<file path="config.mk">
export PLATFORM = asap7
export DESIGN_NAME = fifo_rd_packer
export DESIGN_NICKNAME = d
export VERILOG_FILES = /design/src/rtl/fifo_rd_packer.sv
export SDC_FILE = /design/constraint.sdc
export NUM_CORES = 1
export LEC_CHECK = 0
export BUFFER_PORTS_ARGS = -buffer_cell BUFx4_ASAP7_75t_R
export CAP_MARGIN = 20
export CORE_MARGIN = 1
export CORE_UTILIZATION = 25
export CORNER = TC
export DETAILED_ROUTE_END_ITERATION = 8
export PLACE_DENSITY = 0.42
export SKIP_CTS_REPAIR_TIMING = 1
export SLEW_MARGIN = 20
export SYNTH_ARGS = -nofsm -noshare
export SYNTH_HDL_FRONTEND = slang
export SYNTH_SLANG_ARGS = --single-unit
</file>
<file path="constraint.sdc">
# times in ps, capacitances in fF
create_clock -name rd_clk -period 440 [get_ports rd_clk]
set_input_delay 22 -clock rd_clk [delete_from_list [all_inputs] [get_ports rd_clk]]
set_output_delay 22 -clock rd_clk [all_outputs]
set_load 0.5 [all_outputs]
</file>
<file path="src/rtl/fifo_rd_packer.sv">
// Read-side drain for the async FIFO: pops words and packs PACK_RATIO of them into one valid/ready beat.
// Optional partial-beat flush with lane mask is enabled by defining FIFO_PACK_FLUSH_EN.
module fifo_rd_packer #(
  parameter int DATA_WIDTH = 8,
  parameter int PACK_RATIO = 4
) (
  input  logic                             rd_clk,
  input  logic                             rd_rst_n,
  input  logic                             fifo_empty,
  output logic                             fifo_rd_en,
  input  logic [DATA_WIDTH-1:0]            fifo_data,
  output logic                             m_valid,
  input  logic                             m_ready,
  output logic [DATA_WIDTH*PACK_RATIO-1:0] m_data
`ifdef FIFO_PACK_FLUSH_EN
  ,
  input  logic                             flush,
  output logic [PACK_RATIO-1:0]            m_keep
`endif
);
  localparam int CW = $clog2(PACK_RATIO);
  localparam int BW = DATA_WIDTH * PACK_RATIO;
  localparam logic [CW-1:0] LAST_LANE = CW'(PACK_RATIO - 1);

  logic [BW-1:0] acc;
  logic [CW-1:0] pk_cnt;
  logic          acc_full;
  logic          rd_pend;
  logic          out_busy;
  logic          last_in;
  logic          pop_block;
  logic [BW-1:0] full_beat;

  genvar gi;

  assign out_busy = m_valid & ~m_ready;
  assign last_in  = rd_pend & (pk_cnt == LAST_LANE);

  // The completing word bypasses acc straight into the top lane of the beat.
  generate
    for (gi = 0; gi < PACK_RATIO; gi++) begin : g_full_lane
      if (gi == PACK_RATIO - 1) begin : g_top
        assign full_beat[gi*DATA_WIDTH +: DATA_WIDTH] = fifo_data;
      end else begin : g_low
        assign full_beat[gi*DATA_WIDTH +: DATA_WIDTH] = acc[gi*DATA_WIDTH +: DATA_WIDTH];
      end
    end
  endgenerate

`ifdef FIFO_PACK_FLUSH_EN
  logic                  flush_pend;
  logic                  flush_emit;
  logic                  flush_drop;
  logic [PACK_RATIO-1:0] live;
  logic [BW-1:0]         part_beat;

  generate
    for (gi = 0; gi < PACK_RATIO; gi++) begin : g_part_lane
      assign live[gi] = (CW'(gi) < pk_cnt);
      assign part_beat[gi*DATA_WIDTH +: DATA_WIDTH] =
        live[gi] ? acc[gi*DATA_WIDTH +: DATA_WIDTH] : '0;
    end
  endgenerate

  // Pops stop on the flush pulse so the partial beat is frozen once the last in-flight word lands.
  assign pop_block  = flush | flush_pend;
  assign flush_emit = flush_pend & ~rd_pend & ~acc_full & ~out_busy & (pk_cnt != '0);
  assign flush_drop = flush_pend & ~rd_pend & ~acc_full & (pk_cnt == '0);
`else
  assign pop_block = 1'b0;
`endif

  assign fifo_rd_en = rd_rst_n & ~fifo_empty & ~acc_full & ~(last_in & out_busy) & ~pop_block;

  always_ff @(posedge rd_clk) begin
    if (!rd_rst_n) begin
      acc        <= '0;
      pk_cnt     <= '0;
      acc_full   <= 1'b0;
      rd_pend    <= 1'b0;
      m_valid    <= 1'b0;
      m_data     <= '0;
`ifdef FIFO_PACK_FLUSH_EN
      m_keep     <= '0;
      flush_pend <= 1'b0;
`endif
    end else begin
      rd_pend <= fifo_rd_en;

      if (rd_pend) begin
        acc[int'(pk_cnt)*DATA_WIDTH +: DATA_WIDTH] <= fifo_data;
        pk_cnt <= last_in ? '0 : pk_cnt + CW'(1);
      end

      // A beat completing under backpressure parks in acc until the output slot frees.
      if (last_in && out_busy) begin
        acc_full <= 1'b1;
      end

      if (last_in && !out_busy) begin
        m_data  <= full_beat;
        m_valid <= 1'b1;
`ifdef FIFO_PACK_FLUSH_EN
        m_keep  <= '1;
`endif
      end else if (acc_full && !out_busy) begin
        m_data   <= acc;
        m_valid  <= 1'b1;
        acc_full <= 1'b0;
`ifdef FIFO_PACK_FLUSH_EN
        m_keep   <= '1;
`endif
`ifdef FIFO_PACK_FLUSH_EN
      end else if (flush_emit) begin
        m_data  <= part_beat;
        m_valid <= 1'b1;
        m_keep  <= live;
        pk_cnt  <= '0;
`endif
      end else if (m_ready) begin
        m_valid <= 1'b0;
      end

`ifdef FIFO_PACK_FLUSH_EN
      if (flush) begin
        flush_pend <= 1'b1;
      end else if (flush_emit || flush_drop) begin
        flush_pend <= 1'b0;
      end
`endif
    end
  end

endmodule
</file>
After elaboration in Yosys (flattened, before gate mapping). Index checks and enable logic that the tools add are counted.

Input port bits: 12. Flip-flop bits (word level): 69.

Reductions and logical operators: 6. Equality and inequality tests: 1. Add/subtract/negate cells: 2. Multiplexer cells: 10. Shifts and indexed selects: 2. Bitwise operators: 10.

Operator list (number): $mux W32 (2); $neg A5 Y33 (1); $shift A8 B33 Y32 const A (1); $shiftx A8 B33 Y32 (1); $bwmux W32 (1); $and A1 B1 Y1 (6); $mux W1 (6); $not A1 Y1 (4); $logic_and A1 B1 Y1 (3); $reduce_bool A3 Y1 (1); $add A2 B1 Y2 const B (1); $eq A2 B2 Y1 const B (1); $mux W2 (1); $reduce_bool A2 Y1 (1); $logic_not A1 Y1 (1).

Longest topological paths before layout. Gate-level depths: netlist of run 1.

Depth after elaboration: 6. Gate-level depth with buffers: 6.

Worst setup path before layout of run 1. Ideal clock, no wire load.

Path type: reg-to-reg. Start point: reg pk_cnt[1]. End point: reg acc[10]. Cell stages (with the launch flop): 5. Arrival: 198.3 ps. Setup time: 20.2 ps. Path slack: 221.5 ps. Cell sequence: DFFHQNx1 BUFx3 BUFx2 NAND2x1 OA211x2.

Cells in the longest elaborated chain, start to end: 3. Elaborated cells between the ends (all ways): 4.

RTL lines: from (decl) (line 26) `logic [CW-1:0] pk_cnt;`; from (signal assigned) (line 92) `pk_cnt <= last_in ? '0 : pk_cnt + CW'(1);`; $neg A5 Y33 (*) (line 91) `acc[int'(pk_cnt)*DATA_WIDTH +: DATA_WIDTH] <= fifo_data;`; $shiftx A8 B33 Y32 or $shift A8 B33 Y32 (tied branches) (line 91); $bwmux W32 (*) (line 91); to (signal, indexed assignment) (line 91); to (decl) (line 25) `logic [BW-1:0] acc;`.

Every way passes the cells marked *; elsewhere a longest branch is shown, timed or not. A chain may end at the register's enable or synchronous reset.

Worst setup path in the final report of run 1.
Start point: reg rd_pend. End point: out fifo_rd_en.

Cells in the longest elaborated chain, start to end: 4.

RTL lines: from (decl) (line 28) `logic rd_pend;`; from (signal assigned) (line 88) `rd_pend <= fifo_rd_en;`; $and A1 B1 Y1 (line 37) `assign last_in = rd_pend & (pk_cnt == LAST_LANE);`; $and A1 B1 Y1 (line 73) `assign fifo_rd_en = rd_rst_n & ~fifo_empty & ~acc_full & ~(last_in & out_busy) & ~pop_block;`; $not A1 Y1 (line 73); $and A1 B1 Y1 (line 73); to (decl) (line 10) `output logic fifo_rd_en,`.

No other way between the ends.

==> results of run 1 <==
critical path, stage by stage (launching register included):
cell	delay, ps
DFFHQNx1	86
BUFx3	49
NOR3x2	44
NAND2x1	42
AND4x1	35
BUFx4	24
area by class of cell:
class                      count  area [um2]  share of cell area
clock buffer                  14        1.74              0.0338
inverter                      62        2.74              0.0534
multi-input combinational    157        18.5               0.361
sequential                    69        20.1               0.392
tap                           96        2.80              0.0545
timing repair buffer          55        5.38               0.105
layer usage:
layer	vias up	wire length, um	GRT usage	part of all wire
M7	-	0	0	0
M6	0	0	0	0
M5	0	39	0.0261	0.042
M4	37	45	0.0151	0.048
M3	104	421	0.0918	0.45
M2	1597	422	0.117	0.45
M1	1172	-	-	-
registers in the layout, indices dropped and copies added (netlist names):
| register | count |
|---|---|
| acc | 32 |
| m_data | 32 |
| pk_cnt | 2 |
| acc_full | 1 |
| m_valid | 1 |
| rd_pend | 1 |
cell families (layout without fill, tap and decap cells):
family,Yosys count,count (layout),synth area share
and+or+nand+nor,41,41,0.0957
DFF,69,69,0.459
AOI/OAI and AO/OA,115,115,0.323
xor gates and xnor gates,1,1,0.00366
buffers and inverters,87,131,0.119
cells in the mapped netlist (all sizes together) (2+ instances only):
cell | count | area [um2]
OAI21 | 24 | 2.80
INV | 62 | 2.74
AOI211 | 8 | 1.40
OR2 | 3 | 0.350
OR4 | 16 | 1.63
OA211 | 56 | 6.53
NAND2 | 10 | 0.875
AOI221 | 8 | 1.63
AO21 | 17 | 1.49
AND3 | 4 | 0.350
NOR2 | 3 | 0.321
AND4 | 2 | 0.204
BUF | 25 | 2.46
DFFHQN | 69 | 20.1
path summary, 6_finish.rpt:
check | depth (start not counted) | from | slack, ps | endpoint
worst max-delay path | 5 | rd_pend | 69 | fifo_rd_en
worst min-delay path | 2 | fifo_data[1] | 6 | acc[25]
worst max register to register | 3 | pk_cnt[0] | 133 | m_data[0]
worst min register to register | 1 | m_data[30] | 63 | m_data[30]
power groups by stage:
stage | sequential, mW | clock, mW | combinational [mW]
5_1_grt | 0.192 | 0.144 | 0.0245
2_1_floorplan | 0.199 | 0 | 0.0170
3_5_place_dp | 0.200 | 0 | 0.0223
3_3_place_gp | 0.200 | 0 | 0.0223
6_report | 0.192 | 0.135 | 0.0230
4_1_cts | 0.192 | 0.138 | 0.0224
==> flow_summary.ini, run 1 <==
[pwr]
power_uw = 350
p_per_area_nw_per_um2 = 6820
peakVddDrop_uv = 1720
pwr-share-clk = 0.386
pwr-share-seq = 0.548
p_leak_nw = 51.5
p_comb_frac = 0.066
p_sw_uw = 78.2
p_sw_frac = 0.223
p_int_uw = 272

[global_routing]
overflow = 0
grt_pass1_vias = 2725
grt_max_degree = 62
grt_pass1_wl_um = 1440
grtUsageTotal = 0.0507

[routing]
drc = 0
routedWlPerCell_um = 2.05
drt_iter0_drc = 130
ant_nets = 0
dr_total_vias = 2910
wl_um = 929
via_per_inst = 6.42
first_pass_iters = 3

[logic_synthesis]
yosysWarnings = 1
synth_ff_type = DFFHQNx1
async_reset_ff_frac = 0
synth_area_per_cell_um2 = 0.140
ys_types = 26
postSynthCellCount = 313
syn_area_um2 = 43.9
ys_seq_elements = 69
syn-num-nets = 325
synth-seq-area-share = 0.459

[clock_network]
clk_path_buf_depth = 2
cts_tree = done
insertion_delay_ps = 63
cts_buffers = 9
cts.clk_slew.worst_paths_ps = 22
cts_htree_levels = 3
cts-root-buf = BUFx4
clkSinkCount = 69

[critical_path]
worstPathRequired_ps = 418
path_max_fanout = 17
worstPathArrival_ps = 349
crit_path_start_kind = flip-flop
critPathKind = reg -> out
critPathCaptureType = output pin

[flow_run]
cap_viol_max_count = 0

[place]
place_congestion = 0.508
dpl_cell_area_um2 = 49.1
dp_cells = 433
pre_cts_slack_ps = 135
dp_hpwl_um = 613
numPortBuffers = 45

[cells_and_area]
n_fill_cell = 805
drive_gt1_frac = 0.378
postLayoutCoreUtil = 0.301
layout.cells.non_filler = 453
diodes = 0
fin_area_um2 = 51.3
final_common_cell = DFFHQNx1
area_delta_synth_final_pct = 17.0
final_cell_mix = DFFHQNx1, INVx1, OA211x2, BUFx4, OAI21x1
finalNetCount = 366

[die]
io_pins = 46
die_height_um = 15.2
die_area_um2 = 232
rows = 48
coreArea_um2 = 171
fp.dieW_um = 15.2
start_util = 0.257

[timing]
tns_ps = 0
fin_crit_sh = 0.843
layout_min_cycle_time_ps = 371
maxSlewViolCount = 0
tightest_slew_ps = 165
hold_violations = 0
timing.hold.ws_ps = 6.19
clock_skew_ps = 4.22
maxClockFrequency_ghz = 2.70
timing.final.ws_setup_ps = 69.1
slew_headroom = 0.484
grt_setup_unrepaired = false
finalSetupViolCount = 0

[run_status]
status = complete, no violations

[min_path]
hp-class = in -> reg
Power figures use the tool's default switching activity.
==> run 2: changes to the inputs <==
PLACE_DENSITY = 0.43   (was 0.42)
clock period = 315 ps   (was 440 ps; I/O delays follow)
==> run 2 against run 1 <==
Compared with the run above: non-clock buffer count grew 8; clock-buffer cell count shrank 1; largest power group unchanged; cell count grew 2.2%; wire length grew 4.3%; worst setup slack lost 47 ps; critical path depth is the same; sequential share of layout area shrank 0.49 points; critical path type unchanged; via count grew 2.6%; sequential cell count is the same; first-iteration DRC count shrank 23%; register-to-register slack lost 60 ps.
==> flow_summary.ini, run 2 (same netlist as run 1, synthesis figures left out) <==
[run_status]
status = complete, no violations

[place]
dp_cells = 437
dpl_cell_area_um2 = 49.6
dp_hpwl_um = 636
pre_cts_slack_ps = 70.2
place_congestion = 0.506
numPortBuffers = 45

[die]
coreArea_um2 = 171
rows = 48
io_pins = 46
die_height_um = 15.2
die_area_um2 = 232
start_util = 0.257
fp.dieW_um = 15.2

[cells_and_area]
register_area_um2 = 20.1
final_cell_mix = DFFHQNx1, INVx1, OA211x2, BUFx4, OAI21x1
finalNetCount = 374
diodes = 0
n_fill_cell = 812
largestRegisters = acc: 32 flops, m_data: 32 flops, pk_cnt: 2 flops
final_common_cell = DFFHQNx1
multi_input_area_um2 = 18.5
drive_gt1_frac = 0.395
area_delta_synth_final_pct = 18.5
layout.cells.non_filler = 463
fin_area_um2 = 52.0
postLayoutCoreUtil = 0.304

[timing]
maxClockFrequency_ghz = 3.41
hold_violations = 0
layout_min_cycle_time_ps = 293
clock_skew_ps = 3.69
tightest_slew_ps = 115
tns_ps = 0
timing.final.ws_setup_ps = 21.9
maxSlewViolCount = 0
timing.hold.ws_ps = 9.05
fin_crit_sh = 0.931
finalSetupViolCount = 0
slew_headroom = 0.640
grt_setup_unrepaired = false

[global_routing]
grt_pass1_wl_um = 1500
overflow = 0
grt_pass1_vias = 2795
grt_max_degree = 62
grtUsageTotal = 0.0531

[critical_path]
path_max_fanout = 21
crit_start = rd_pend
worstPathArrival_ps = 277
r2r-start = acc_full
critPathCaptureType = output pin
crit_path_start_kind = flip-flop
critPathKind = reg -> out
worstPathRequired_ps = 299

[pwr]
p_leak_nw = 52.7
peakVddDrop_uv = 1620
power_uw = 474
p_per_area_nw_per_um2 = 9120

[clock_network]
cts_htree_levels = 3
cts.clk_slew.worst_paths_ps = 22
cts_tree = done
insertion_delay_ps = 63
cts_buffers = 9
cts-root-buf = BUFx4
clkSinkCount = 69
clk_path_buf_depth = 2

[min_path]
min_from = m_ready
hp-class = in -> reg

[routing]
drc = 0
wl_um = 969
via_per_inst = 6.45
highest_layer = M5
wl_m4_um = 39
routedWlPerCell_um = 2.09
wl_m3_um = 456
first_pass_iters = 3
route.layer.m2.wl_um = 434
drt_iter0_drc = 100
dr_total_vias = 2987
ant_nets = 0

[flow_run]
cap_viol_max_count = 0
run 2: cell count changes in the layout (fill, tap and decap cells not counted):
| cell | before | now |
|---|---|---|
| BUFx2 | 8 | 12 |
| INVx3 | 0 | 3 |
| BUFx6f | 0 | 2 |
| BUFx10 | 0 | 1 |
| BUFx24 | 1 | 0 |
| BUFx3 | 4 | 5 |
run 2: cell type report:
| class | count | area share |
|---|---|---|
| Sequential cell | 69 | 0.387 |
| Multi-Input combinational cell | 157 | 0.357 |
| Timing Repair Buffer | 63 | 0.119 |
| Tap cell | 96 | 0.0539 |
| Inverter | 62 | 0.0527 |
| Clock buffer | 13 | 0.0266 |
| Clock inverter | 3 | 0.00421 |
run 2: report_power, final:
group          leakage, nW  internal, mW  switching [mW]
Clock                 1.88        0.0802          0.0918
Sequential            15.2         0.265         0.00185
Combinational         35.6        0.0154          0.0198
Total                 52.7         0.360           0.113
run 2: metal layers:
layer / track usage / vias to the layer above
M1: - / 1190
M2: 0.122 / 1659
M3: 0.0998 / 99
M4: 0.0155 / 39
M5: 0.0231 / 0
M6: 0 / 0
M7: 0 / -
run 2: path summary, 6_finish.rpt:
path                 to  slack [ps]  depth (start not counted)
max          fifo_rd_en          22                          5
min            acc_full           9                          4
max reg2reg   m_data[8]          73                          3
min reg2reg  m_data[26]          61                          1
run 2: worst max-delay path, stage by stage (launching register included):
cell	delay, ps
DFFHQNx1	58
BUFx3	45
NOR3x2	22
NAND2x1	24
AND4x1	36
BUFx4	26
==> run 3: changes to the inputs <==
CORE_UTILIZATION = 52   (was 25)
PLACE_DENSITY = 0.76   (was 0.43)
==> run 3 against run 2 <==
Compared with the run above: register-to-register slack lost 2 ps; critical path depth is the same; clock skew up 1.5 ps; sequential cell count stayed put; via count shrank 1.5%.
==> flow_summary.ini, run 3 (same netlist as run 1, synthesis figures left out) <==
[global_routing]
grt_pass1_wl_um = 1260
grt_pass1_vias = 2669
grtUsageTotal = 0.0804
grt_max_degree = 62
overflow = 0

[timing]
fin_crit_sh = 0.933
slew_headroom = 0.638
timing.hold.ws_ps = 3.07
clock_skew_ps = 5.19
hold_violations = 0
tns_ps = 0
grt_setup_unrepaired = false
maxClockFrequency_ghz = 3.40
layout_min_cycle_time_ps = 294
maxSlewViolCount = 0
tightest_slew_ps = 116
finalSetupViolCount = 0

[cells_and_area]
drive_gt1_frac = 0.395
finalNetCount = 374
diodes = 0
area_delta_synth_final_pct = 16.8
largestRegisters = acc: 32 flops, m_data: 32 flops, pk_cnt: 2 flops
final_cell_mix = DFFHQNx1, INVx1, OA211x2, BUFx4, OAI21x1
final_common_cell = DFFHQNx1

[critical_path]
crit_start = pk_cnt[1]
critPathCaptureType = output pin
path_max_fanout = 21
cp_slowest_stage_delay_ps = 63
critPathKind = reg -> out
cpMaxStageDelayCell = DFFHQNx1
r2r-start = acc_full
crit_family = simple AND/OR/NAND/NOR gates
worstPathRequired_ps = 299
crit_chain = BUFx3 -> NOR3x2 -> NAND2x1 -> AND4x1 -> BUFx4
critical_path_buf_inv_count = 2
worstPathArrival_ps = 278
crit_path_start_kind = flip-flop

[routing]
via_per_inst = 6.80
routedWlPerCell_um = 1.85
ant_nets = 0
dr_total_vias = 2943
drc = 0
drt_iter0_drc = 114
wl_um = 803
first_pass_iters = 4

[clock_network]
clk_path_buf_depth = 2
cts.clk_slew.worst_paths_ps = 33
clkSinkCount = 69
cts_buffers = 9
cts_htree_levels = 3
cts-root-buf = BUFx2
insertion_delay_ps = 63
cts_tree = done

[die]
io_pins = 46
fp.dieW_um = 11.2
start_util = 0.540
rows = 33
die_area_um2 = 125
die_height_um = 11.2
coreArea_um2 = 81.3

[pwr]
p_per_area_nw_per_um2 = 9590
peakVddDrop_uv = 2690
p_leak_nw = 52.8

[run_status]
status = complete, no violations

[min_path]
hp-class = in -> reg
min_from = m_ready

[place]
dp_hpwl_um = 542
numPortBuffers = 45
place_congestion = 0.540

[flow_run]
cap_viol_max_count = 0
run 3: cell count changes in the layout (fill, tap and decap cells not counted), sizes merged:
cell | previous run | this run
INV | 65 | 63
BUF | 76 | 78
run 3: worst min-delay path, stage by stage:
cell	delay (ps)
BUFx4	20
NOR2x1	15
NAND2x1	19
AOI21x1	13
run 3: path summary, 6_finish.rpt:
check	endpoint	slack (ps)	cells after the start
setup / recovery	fifo_rd_en	21	5
hold / removal	acc_full	3	4
setup reg to reg	m_data[29]	71	4
hold reg to reg	m_data[24]	61	1
run 3: cell type report:
type,count,area [um2]
clock buffer,15,1.76
multi-input combinational,157,18.5
inverter,62,2.74
tap,66,1.92
sequential,69,20.1
timing repair buffer,63,6.08
fill,423,30.1
clock inverter,1,0.0729
run 3: through the flow:
step                      cells  instance area (um2)  setup WS [ps]   util  total power, mW
after floorplan             313                 43.9           96.5      -            0.302
after global routing        433                 51.2           6.94  0.630            0.501
after global placement      407                 48.7           79.2  0.599            0.310
after CTS                   423                 50.5           20.4  0.621            0.488
after detailed placement    407                 48.7           79.4  0.599            0.310
final                       433                 51.2           21.0  0.630            0.491
run 3: where the power goes:
group | internal [mW] | switching (mW)
registers | 0.264 | 0.00182
clock network | 0.0995 | 0.0913
logic | 0.0154 | 0.0192
run 3: routing by layer:
metal  part of all wire  routed length, um  global-route usage  vias up
M1                    -                  -                   -     1190
M2                 0.39                316               0.186     1559
M3                 0.48                384               0.149      161
M4                0.092                 74              0.0279       33
M5                0.035                 28              0.0317        0
M6                    0                  0                   0        0
M7                    0                  0                   0        -
